[src/rtl/serial_add_ctrl.sv]
// Bit-serial adder controller: one full-adder cell (two half-adder stages plus a carry flop)
// reused for WIDTH cycles, LSB first. Define SERIAL_ADD_SUB_EN to add a 'sub' port for a - b.
module serial_add_ctrl #(
   parameter int WIDTH = 8
) (
   input  logic             clk,
   input  logic             rst,
`ifdef SERIAL_ADD_SUB_EN
   input  logic             sub,
`endif
   input  logic             in_valid,
   output logic             in_ready,
   input  logic [WIDTH-1:0] a,
   input  logic [WIDTH-1:0] b,
   output logic             out_valid,
   input  logic             out_ready,
   output logic [WIDTH-1:0] result,
   output logic             cout,
   output logic             busy
);

   localparam int CW = (WIDTH > 1) ? $clog2(WIDTH) : 1;

   typedef enum logic [1:0] {
      IDLE  = 2'd0,
      SHIFT = 2'd1,
      DONE  = 2'd2
   } state_t;

   state_t           r_state;
   state_t           w_nextState;
   logic [WIDTH-1:0] r_sha;
   logic [WIDTH-1:0] r_shb;
   logic [WIDTH-1:0] r_result;
   logic [WIDTH-1:0] w_resultNext;
   logic [CW-1:0]    r_count;
   logic             r_carry;
   logic             r_cout;
   logic             r_outValid;
   logic             w_p;
   logic             w_g;
   logic             w_sum;
   logic             w_carryNext;
   logic             w_lastBit;
   logic             w_subSel;

`ifdef SERIAL_ADD_SUB_EN
   assign w_subSel = sub;
`else
   assign w_subSel = 1'b0;
`endif

   assign w_p         = r_sha[0] ^ r_shb[0];
   assign w_g         = r_sha[0] & r_shb[0];
   assign w_sum       = w_p ^ r_carry;
   assign w_carryNext = w_g | (w_p & r_carry);
   assign w_lastBit   = (r_count == CW'(WIDTH - 1));

   // New sum bit enters at the MSB so the LSB-first stream lands in place after WIDTH shifts.
   generate
      if (WIDTH == 1) begin : g_single
         assign w_resultNext = w_sum;
      end else begin : g_multi
         assign w_resultNext = {w_sum, r_result[WIDTH-1:1]};
      end
   endgenerate

   always_ff @(posedge clk or posedge rst) begin
      if (rst) begin
         r_state <= IDLE;
      end else begin
         r_state <= w_nextState;
      end
   end

   always_comb begin
      w_nextState = r_state;
      case (r_state)
         IDLE:    if (in_valid)  w_nextState = SHIFT;
         SHIFT:   if (w_lastBit) w_nextState = DONE;
         DONE:    if (out_ready) w_nextState = IDLE;
         default: w_nextState = IDLE;
      endcase
   end

   // Subtraction reuses the adder as a + ~b + 1, so the carry-out doubles as "no borrow".
   always_ff @(posedge clk or posedge rst) begin
      if (rst) begin
         r_sha      <= '0;
         r_shb      <= '0;
         r_carry    <= 1'b0;
         r_count    <= '0;
         r_result   <= '0;
         r_cout     <= 1'b0;
         r_outValid <= 1'b0;
      end else begin
         r_outValid <= (w_nextState == DONE);
         case (r_state)
            IDLE: begin
               if (in_valid) begin
                  r_sha   <= a;
                  r_shb   <= w_subSel ? ~b : b;
                  r_carry <= w_subSel;
                  r_count <= '0;
               end
            end
            SHIFT: begin
               r_sha    <= r_sha >> 1;
               r_shb    <= r_shb >> 1;
               r_carry  <= w_carryNext;
               r_result <= w_resultNext;
               r_count  <= r_count + CW'(1);
               if (w_lastBit) begin
                  r_cout <= w_carryNext;
               end
            end
            default: ;
         endcase
      end
   end

   assign in_ready  = (r_state == IDLE);
   assign busy      = (r_state != IDLE);
   assign out_valid = r_outValid;
   assign result    = r_result;
   assign cout      = r_cout;

endmodule
[config.mk]
export PLATFORM = ihp-sg13g2
export DESIGN_NAME = serial_add_ctrl
export DESIGN_NICKNAME = d
export VERILOG_FILES = /design/src/rtl/serial_add_ctrl.sv
export SDC_FILE = /design/constraint.sdc
export NUM_CORES = 1
export LEC_CHECK = 0
export BUFFER_PORTS_ARGS = -buffer_cell sg13g2_buf_2
export CORE_ASPECT_RATIO = 0.6
export CORE_MARGIN = 24
export CORE_UTILIZATION = 35
export DETAILED_ROUTE_END_ITERATION = 8
export GPL_ROUTABILITY_DRIVEN = 1
export MAX_ROUTING_LAYER = Metal4
export PLACE_DENSITY = 0.53
export SYNTH_ARGS = -nofsm -noshare
export SYNTH_HDL_FRONTEND = slang
export SYNTH_SLANG_ARGS = --single-unit
[constraint.sdc]
create_clock -name clk -period 1.05 [get_ports clk]
set_input_delay 0.21 -clock clk [delete_from_list [all_inputs] [get_ports clk]]
set_output_delay 0.21 -clock clk [all_outputs]
set_load 0.02 [all_outputs]
==> results of run 1 <==
==> state kept, by name, indices dropped and copies added, names as in the netlist <==
| signal | flops |
|---|---|
| result | 8 |
| r_carry | 1 |
| r_shb | 8 |
| cout | 1 |
| r_count | 3 |
| r_state | 1 |
| r_sha | 8 |
| out_valid | 1 |
==> final cells by class <==
cell class	instances	area share (%)
multi-input combinational	87	30.3
timing repair buffer	55	15.3
inverter	3	0.531
sequential	31	49.4
clock inverter	1	0.177
clock buffer	9	4.25
==> critical path, cell delays in order (launching register included) <==
cell and delay (ps):
dfrbpq_1 180, buf_4 100, nor2_2 70, inv_1 40, buf_2 100
==> how the worst max path moves through the flow <==
stage | endpoint | start | cells after the start | slack (ps)
CTS | busy | r_state[0] | 4 | 20
detailed placement | r_shb[5] | in_valid | 5 | 90
finish | busy | out_valid | 4 | 130
floorplan | busy | out_valid | 3 | 90
global route | r_sha[0] | r_state[0] | 4 | 40
global placement | r_sha[1] | in_valid | 5 | 110
==> stage by stage <==
step	setup WS [ps]	utilization, %	std cells
2_1_floorplan	91.7	-	130
3_3_place_gp	113	44.2	176
3_5_place_dp	92.4	44.2	176
4_1_cts	20.9	46.3	186
5_1_grt	44.9	46.3	186
6_report	131	46.3	186
==> layout by cell type, fill, tap and decap left out, drive strengths merged <==
master | Yosys | routed
dfrbpq | 31 | 31
buf | 9 | 64
nand3 | 3 | 3
nor2 | 5 | 5
a21oi | 2 | 2
inv | 3 | 4
nand3b | 1 | 1
a22oi | 14 | 14
mux2 | 10 | 10
a21o | 1 | 1
and3 | 2 | 2
o21ai | 37 | 37
and2 | 1 | 1
nor3 | 1 | 1
xnor2 | 2 | 2
nand2b | 2 | 2
nand2 | 3 | 3
nor2b | 3 | 3
==> per-layer routing <==
layer | wire [um] | up-vias | share of wire, % | global-route usage (%)
Metal1 | - | 613 | - | -
Metal2 | 2500 | 531 | 49 | 9.40
Metal3 | 2510 | 21 | 50 | 7.61
Metal4 | 44 | 0 | 0.87 | 0
Metal5 | 0 | - | 0 | -
==> report_power, final <==
| group | internal (uW) | switching (uW) |
|---|---|---|
| logic | 547 | 566 |
| clock network | 315 | 266 |
| registers | 2230 | 204 |
| total | 3090 | 1040 |
==> kinds of logic (layout without fill, tap and decap cells) <==
| kind of cell | after synthesis | after routing | synth area share (%) |
|---|---|---|---|
| multiplexers | 10 | 10 | 7.14 |
| buffers and inverters | 12 | 68 | 3.71 |
| flip-flops | 31 | 31 | 59.8 |
| AO/OA/AOI/OAI | 54 | 54 | 20.4 |
| XOR/XNOR | 2 | 2 | 1.14 |
| AND/OR/NAND/NOR | 21 | 21 | 7.85 |
==> repair_timing <==
| action | CTS | global route |
|---|---|---|
| gates resized for setup | 1 | 1 |
| pin swaps | 0 | 1 |
| endpoints found under the setup margin | 2 | 2 |
| setup buffers | 0 | 1 |
==> summary.txt, run 1 <==
Status
  • Status: complete, no violations

Detailed routing
  • Vias per cell: 6.26
  • Initial DRC Count: 65
  • Remaining DRCs: 0
  • Pre-antenna DRT Iters: 4
  • Wire length per cell: 27.2 um
  • Antenna-violating nets left: 0
  • Via Count: 1,165
  • DRT Wirelength: 5060 um

Logic synthesis
  • Ys flop type: dfrbpq_1
  • Post-synth top area cell: dfrbpq_1
  • Seq/Total Area, Yosys: 59.8%
  • Top post-synthesis cells by count: o21ai_1, dfrbpq_1, a22oi_1, mux2_1
  • #FFs+latches synth: 31
  • Synthesized area per cell: 19.6 um2
  • Post-Syn Nets: 150
  • Ranking of synthesized cells by area: dfrbpq_1, o21ai_1, mux2_1
  • Post-Syn Instances: 130
  • Yosys top cell area share: 59.8%
  • Top-count cell post-synth: o21ai_1
  • Syn Std Cell Area: 0.00254 mm2
  • Distinct cells, synth: 22
  • Synthesis warning total: 1

CTS
  • TritonCTS clock tree: built
  • Clk root buf: buf_4
  • Clock buffer depth: 2
  • Clock sink count: 31
  • Skew-Pair Late Insertion Delay: 220 ps
  • Htree depth: 3
  • Clock-pin slew on the worst setup and hold paths: 40 ps
  • Hold buffer count at CTS: 0
  • TritonCTS Buffers: 9

STA
  • Min Clock Period, post-route: 919 ps
  • Worst slew pin tran: 210 ps
  • Clk_skew: 1.66 ps
  • Relative slew slack: 91.6%
  • Setup TNS: 0 ps
  • Final Hold Fails: 0
  • RSZ-0062 raised after global routing: no
  • Final-report setup violation count: 0
  • Max Slew Vio Count: 0
  • FMAX: 1.09 GHz
  • Hold WS: 144 ps
  • Max-fanout violation count: 0
  • Tcrit/Tclk final: 87.5%

Die
  • Starting Density: 38.2%
  • Top Ports: 32
  • Die area: 0.0180 mm2
  • Die Height: 114 um
  • Tap cell count: 0
  • Die boundary width: 158 um
  • Row count: 16
  • CORE AREA: 0.00665 mm2

Setup path
  • R2r startpoint: r_state[0]
  • CP Max Fanout: 8
  • Required time of the critical path: 840 ps
  • FF-to-FF End: r_sha[0]
  • Setup CP Type: reg -> out
  • Critical Path End Type: output port
  • Worst-case reg-to-reg path depth: 4
  • Arr. time, crit path: 710 ps
  • Flop2flop setup slack: 170 ps
  • CP Launch Type: flip-flop

Finish
  • Antenna cell count: 0
  • Layout area overhead: 21.1%
  • Fillers: 410
  • Design area: 0.00308 mm2
  • Area of the multi-input gates: 933 um2
  • Share of layout cells above drive strength 1: 27.4%
  • FF/Latch Area: 0.00152 mm2
  • Final nets: 207

Min path
  • Hold_sp: out_ready
  • Hold Path End: out_valid
  • Hold/Removal Path Class: in -> reg
  • Hold depth: 2

Power and ir drop
  • Power Total: 4130 uW
  • Leakage: 0.237 uW
  • Power Dens Cells: 1340 mW/mm2
  • Peak VDD IR: 7.64 mV

Placement
  • # port buffers: 31
  • Gpl congestion: 0.616
  • DP HPWL: 3970 um
  • DP Area: 0.00294 mm2

Run
  • Max-cap violation count: 0

Global route
  • Vias in the first global route: 1,289
  • Total GRT Usage: 5.85%
  • Maximum number of pins on one net before global-route repair: 9
  • Initial antenna violation count: 0
  • First-pass GRT wire length: 8110 um
  • Total grt overflow: 0
No activity file was read; power rests on OpenSTA's default activity.
==> inputs of run 2 (changes only) <==
--- a/config.mk
+++ b/config.mk
@@ -5,6 +5,7 @@
 export SDC_FILE = /design/constraint.sdc
 export NUM_CORES = 1
 export LEC_CHECK = 0
+export ABC_AREA = 1
 export BUFFER_PORTS_ARGS = -buffer_cell sg13g2_buf_2
 export CORE_ASPECT_RATIO = 0.6
 export CORE_MARGIN = 24
==> summary.txt, run 2 <==
Setup path
  • Required time of the critical path: 1150 ps
  • Critical-path cell list: inv_4, nor2_2, buf_1, buf_2, mux2_1
  • Flop2flop setup slack: 120 ps
  • Worst-case reg-to-reg path depth: 5
  • Slowest cell on crit path: dfrbpq_1
  • Arr. time, crit path: 1030 ps
  • Setup CP Type: reg -> reg
  • Crit. Startpoint: r_state[0]
  • CP Launch Type: flip-flop
  • R2r startpoint: r_state[0]
  • Critical Path End Type: flip-flop
  • FF-to-FF End: result[3]
  • CP Max Fanout: 8
  • Slowest stage delay, CP: 210 ps

Logic synthesis
  • Synthesized area per cell: 16.6 um2
  • Post-synth top area cell: dfrbpq_1
  • Post-Syn Instances: 155
  • Seq/Total Area, Yosys: 59.1%
  • Top post-synthesis cells by count: nand2_1, dfrbpq_1, nand3_1, inv_1, nor2_1
  • Ys flop type: dfrbpq_1
  • Top-count cell post-synth: nand2_1
  • Post-Syn Nets: 175
  • Distinct cells, synth: 16
  • #FFs+latches synth: 31
  • Synthesis warning total: 1
  • Syn Std Cell Area: 0.00257 mm2
  • Ranking of synthesized cells by area: dfrbpq_1, nand2_1, nand3_1
  • Yosys top cell area share: 59.1%

STA
  • Max Slew Vio Count: 0
  • RSZ-0062 raised after global routing: no
  • Final Hold Fails: 0
  • Setup TNS: 0 ps
  • Worst slew pin tran: 224 ps
  • FMAX: 1.07 GHz
  • Final-report setup violation count: 0
  • Min Clock Period, post-route: 931 ps
  • Tcrit/Tclk final: 88.7%
  • Max-fanout violation count: 0
  • Clk_skew: 2.73 ps
  • Relative slew slack: 91.1%
  • Hold WS: 149 ps

Min path
  • Hold/Removal Path Class: in -> reg
  • Hold_sp: out_ready
  • Hold depth: 2
  • Hold Path End: out_valid

Finish
  • Design area: 0.00303 mm2
  • Layout area overhead: 18.0%
  • Antenna cell count: 0
  • Share of layout cells above drive strength 1: 25.2%
  • Commonest non-fill, non-tap cell in the layout: nand2_1
  • FF/Latch Area: 0.00152 mm2
  • Area of the multi-input gates: 878 um2
  • Final nets: 227
  • Fillers: 423
  • Most frequent cells in the layout: nand2_1, buf_2, dfrbpq_1
  • Final Non-Filler Cells: 206

Power and ir drop
  • Leakage: 0.239 uW
  • Combinational power share: 29.5%
  • Peak VDD IR: 17.0 mV
  • P_int: 3190 uW
  • Share of power burned in registers: 57.3%
  • Sw Ratio: 27.4%
  • Power Dens Cells: 1450 mW/mm2
  • Clock network fraction of total power: 13.2%
  • Psw: 1200 uW

Placement
  • Placed insts: 196
  • Gpl congestion: 0.587
  • # port buffers: 31
  • DP HPWL: 3580 um
  • DP Area: 0.00289 mm2

Global route
  • Vias in the first global route: 1,178
  • Maximum number of pins on one net before global-route repair: 9
  • First-pass GRT wire length: 7210 um
  • Total grt overflow: 0
  • Initial antenna violation count: 0
  • Total GRT Usage: 5.16%

Die
  • Top Ports: 32
  • Die Height: 114 um
  • CORE AREA: 0.00668 mm2
  • Starting Density: 38.5%
  • Tap cell count: 0
  • Die boundary width: 159 um
  • Die area: 0.0181 mm2
  • Row count: 16

Run
  • Max-cap violation count: 0

Detailed routing
  • DR WL Metal3: 1970 um
  • Wire length per cell: 22.0 um
  • Via Count: 1,086
  • DRT Wirelength: 4530 um
  • Pre-antenna DRT Iters: 4
  • Initial DRC Count: 58
  • Vias per cell: 5.27
  • Metal4 WL post-DR: 24 um
  • Remaining DRCs: 0
  • Metal2 Wirelength: 2540 um
  • Antenna-violating nets left: 0
  • Top routing layer used: Metal4

CTS
  • Clk root buf: buf_4
  • TritonCTS Buffers: 9
  • Clock sink count: 31
  • Skew-Pair Late Insertion Delay: 220 ps
  • Clock buffer depth: 2
  • TritonCTS clock tree: built
  • Htree depth: 3
  • Hold buffer count at CTS: 0
  • Clock-pin slew on the worst setup and hold paths: 40 ps

Status
  • Status: complete, no violations
-- run 2: changes by cell type in the layout (fill, tap and decap cells not counted), sizes merged, moves of 5 or more --
| cell | delta |
|---|---|
| nand2 | +61 |
| o21ai | -33 |
| a22oi | -14 |
| nand3 | +13 |
| inv | +11 |
| buf | -9 |
| mux2 | -5 |
| nor2 | +5 |
-- run 2: what timing repair did --
item,4_1_cts,5_1_grt
setup endpoints to repair,0,21
resized for setup,0,4
setup buffers,0,0
-- run 2: cells by family after synthesis --
kind of cell | synth area share (%)
flip-flops | 59.1
buffers and inverters | 6.71
AND/OR/NAND/NOR | 27.8
multiplexers | 3.53
AO/OA/AOI/OAI | 2.82
-- run 2: final cells by class --
type                    count  share of cell area [%]
clock buffers               9                    4.31
flip-flops and latches     31                    50.1
clock inverters             1                   0.180
inverters                  14                    2.81
multi-input cells         105                    29.0
repair buffers             46                    13.6
-- run 2: worst max path at each step --
stage | endpoint | slack (ps) | depth (start not counted)
floorplan | cout | 100 | 1
global placement | r_shb[4] | 90 | 7
detailed placement | result[0] | 60 | 5
CTS | r_shb[4] | 50 | 7
global route | r_shb[0] | 30 | 8
finish | result[3] | 120 | 5
-- run 2: worst max-delay path, delay by kind of cell (launching register included) --
kind | cells | cell delay [ps]
buffers and inverters | 3 | 330
muxes | 1 | 170
DFF | 1 | 210
and+or+nand+nor | 1 | 100
-- run 2: through the flow --
| step | utilization, % | setup WS, ps | total power (uW) |
|---|---|---|---|
| after global routing | 45.4 | 27.3 | 4710 |
| after detailed placement | 43.3 | 59.4 | 3840 |
| after floorplan | - | 96.0 | 3470 |
| after CTS | 45.3 | 46.0 | 4440 |
| final | 45.4 | 119 | 4390 |
| after global placement | 43.3 | 91.4 | 3800 |
-- run 2: routing by layer --
layer / vias up / track usage, %
Metal1: 614 / -
Metal2: 464 / 9.20
Metal3: 8 / 5.96
Metal5: - / -
Metal4: 0 / 0
-- run 2: power groups by stage --
stage,Combinational (uW),Clock (uW),Sequential (uW)
final,1300,580,2520
after detailed placement,1300,0,2540
after global placement,1280,0,2530
after floorplan,875,0,2600
after global routing,1490,660,2570
after CTS,1310,605,2520
==> inputs of run 3 (changes only) <==
--- a/config.mk
+++ b/config.mk
@@ -12,6 +12,7 @@
 export CORE_UTILIZATION = 35
 export DETAILED_ROUTE_END_ITERATION = 8
 export GPL_ROUTABILITY_DRIVEN = 1
+export GPL_TIMING_DRIVEN = 0
 export MAX_ROUTING_LAYER = Metal4
 export PLACE_DENSITY = 0.53
 export SYNTH_ARGS = -nofsm -noshare
==> constraint.sdc (replaced) <==
create_clock -name clk -period 0.9 [get_ports clk]
set_input_delay 0.18 -clock clk [delete_from_list [all_inputs] [get_ports clk]]
set_output_delay 0.18 -clock clk [all_outputs]
set_load 0.02 [all_outputs]
==> summary.txt, run 3 (same netlist as run 2, synthesis figures left out) <==
Die
  • Top Ports: 32
  • Row count: 16
  • Die boundary width: 159 um
  • Die Height: 114 um
  • Tap cell count: 0
  • CORE AREA: 0.00668 mm2
  • Starting Density: 38.5%
  • Die area: 0.0181 mm2

Detailed routing
  • Via Count: 1,143
  • Initial DRC Count: 88
  • DR WL Metal3: 2350 um
  • Pre-antenna DRT Iters: 4
  • Metal4 WL post-DR: 39 um
  • Wire length per cell: 23.3 um
  • DRT Wirelength: 5150 um
  • Vias per cell: 5.17
  • Antenna-violating nets left: 0
  • Remaining DRCs: 0
  • Metal2 Wirelength: 2760 um

Global route
  • Initial antenna violation count: 0
  • Vias in the first global route: 1,253
  • Maximum number of pins on one net before global-route repair: 9
  • Total GRT Usage: 5.94%
  • Total grt overflow: 0
  • First-pass GRT wire length: 8090 um

Status
  • Status: complete, no violations

CTS
  • TritonCTS Buffers: 9
  • Clock-pin slew on the worst setup and hold paths: 40 ps
  • Htree depth: 3
  • Skew-Pair Late Insertion Delay: 230 ps
  • Clk root buf: buf_4
  • Clock sink count: 31
  • TritonCTS clock tree: built
  • Clock buffer depth: 2
  • Hold buffer count at CTS: 0

STA
  • RSZ-0062 raised after global routing: yes
  • Final Hold Fails: 0
  • Max Slew Vio Count: 0
  • FMAX: 1.18 GHz
  • Worst slew pin tran: 235 ps
  • Final-report setup violation count: 0
  • Max-fanout violation count: 0
  • Min Clock Period, post-route: 845 ps
  • Relative slew slack: 90.6%
  • Tcrit/Tclk final: 93.9%
  • Worst setup margin: 54.9 ps
  • Clk_skew: 2.38 ps

Run
  • Max-cap violation count: 0

Finish
  • Fillers: 418
  • Antenna cell count: 0
  • Layout area overhead: 29.1%
  • Commonest non-fill, non-tap cell in the layout: nand2_1
  • Final Non-Filler Cells: 221
  • Design area: 0.00332 mm2
  • Final nets: 242
  • Share of layout cells above drive strength 1: 29.9%
  • Most frequent cells in the layout: nand2_1, buf_2, dfrbpq_1

Setup path
  • Flop2flop setup slack: 50 ps
  • Required time of the critical path: 1010 ps
  • Arr. time, crit path: 950 ps
  • Setup CP Type: reg -> reg
  • Critical Path End Type: flip-flop
  • CP Max Fanout: 6
  • CP Launch Type: flip-flop

Power and ir drop
  • Leakage: 0.225 uW
  • P_int: 4150 uW
  • Power Total: 5720 uW
  • Clock network fraction of total power: 12.1%
  • Share of power burned in registers: 51.5%
  • Peak VDD IR: 12.4 mV
  • Combinational power share: 36.4%
  • Power Dens Cells: 1720 mW/mm2
  • Psw: 1570 uW
  • Sw Ratio: 27.5%

Placement
  • DP Area: 0.00292 mm2
  • Placed insts: 196
  • DP HPWL: 3800 um
  • Place WS: -496 ps
  • # port buffers: 31
  • Gpl congestion: 0.585

Min path
  • Hold/Removal Path Class: in -> reg
[run 3: cell count changes in the layout (fill, tap and decap cells not counted), sizes merged]
| cell | delta |
|---|---|
| buf | +15 |
[run 3: per-layer routing]
layer	global-route usage [%]	part of all wire [%]	vias up
Metal5	-	0	-
Metal3	7.32	46	10
Metal4	0	0.76	0
Metal1	-	-	648
Metal2	9.98	54	485
[run 3: cell type report]
cell class	count	area [um2]	share of cell area, %
sequential	31	1520	45.9
multi-input combinational	105	898	27.1
timing repair buffer	57	597	18.0
clock buffer	9	131	3.94
inverter	14	92.5	2.79
buffer	4	70.8	2.13
clock inverter	1	5.44	0.164
[run 3: path summary, 6_finish.rpt]
check,from,end,depth (start not counted)
max in group asynchronous,rst,r_shb[3],4
setup / recovery,out_valid,r_shb[5],7
hold / removal,out_ready,out_valid,2
setup reg to reg,out_valid,r_shb[5],7
hold reg to reg,r_count[1],r_count[1],2
min in group asynchronous,rst,r_state[0],4
[run 3: metrics by stage]
stage	util [%]	setup TNS (ps)	hold WS [ps]
after floorplan	-	0	261
after global placement	42.7	-307	272
after detailed placement	43.8	-7560	276
after CTS	49.4	-251	88.7
after global routing	49.7	-68.4	62.5
final	49.7	0	94.6
[run 3: worst max-delay path, cell delays in order (launching register included)]
cell	delay, ps
dfrbpq_2	210
nor2_2	60
buf_8	80
nor2_2	100
buf_8	110
buf_1	80
nand2_1	50
nand3_1	40
[run 3: power by group through the flow]
stage	Clock [uW]	Combinational, uW	Sequential (uW)
final	691	2080	2950
after global routing	784	2320	3000
after CTS	703	2160	2950
after detailed placement	0	1690	2960
after global placement	0	1600	2940
after floorplan	0	1020	3030
[run 3: what timing repair did]
item	in CTS	in global routing
setup endpoints to repair	28	26
setup buffers	11	6
gates resized for setup	27	6
pin swaps	4	3
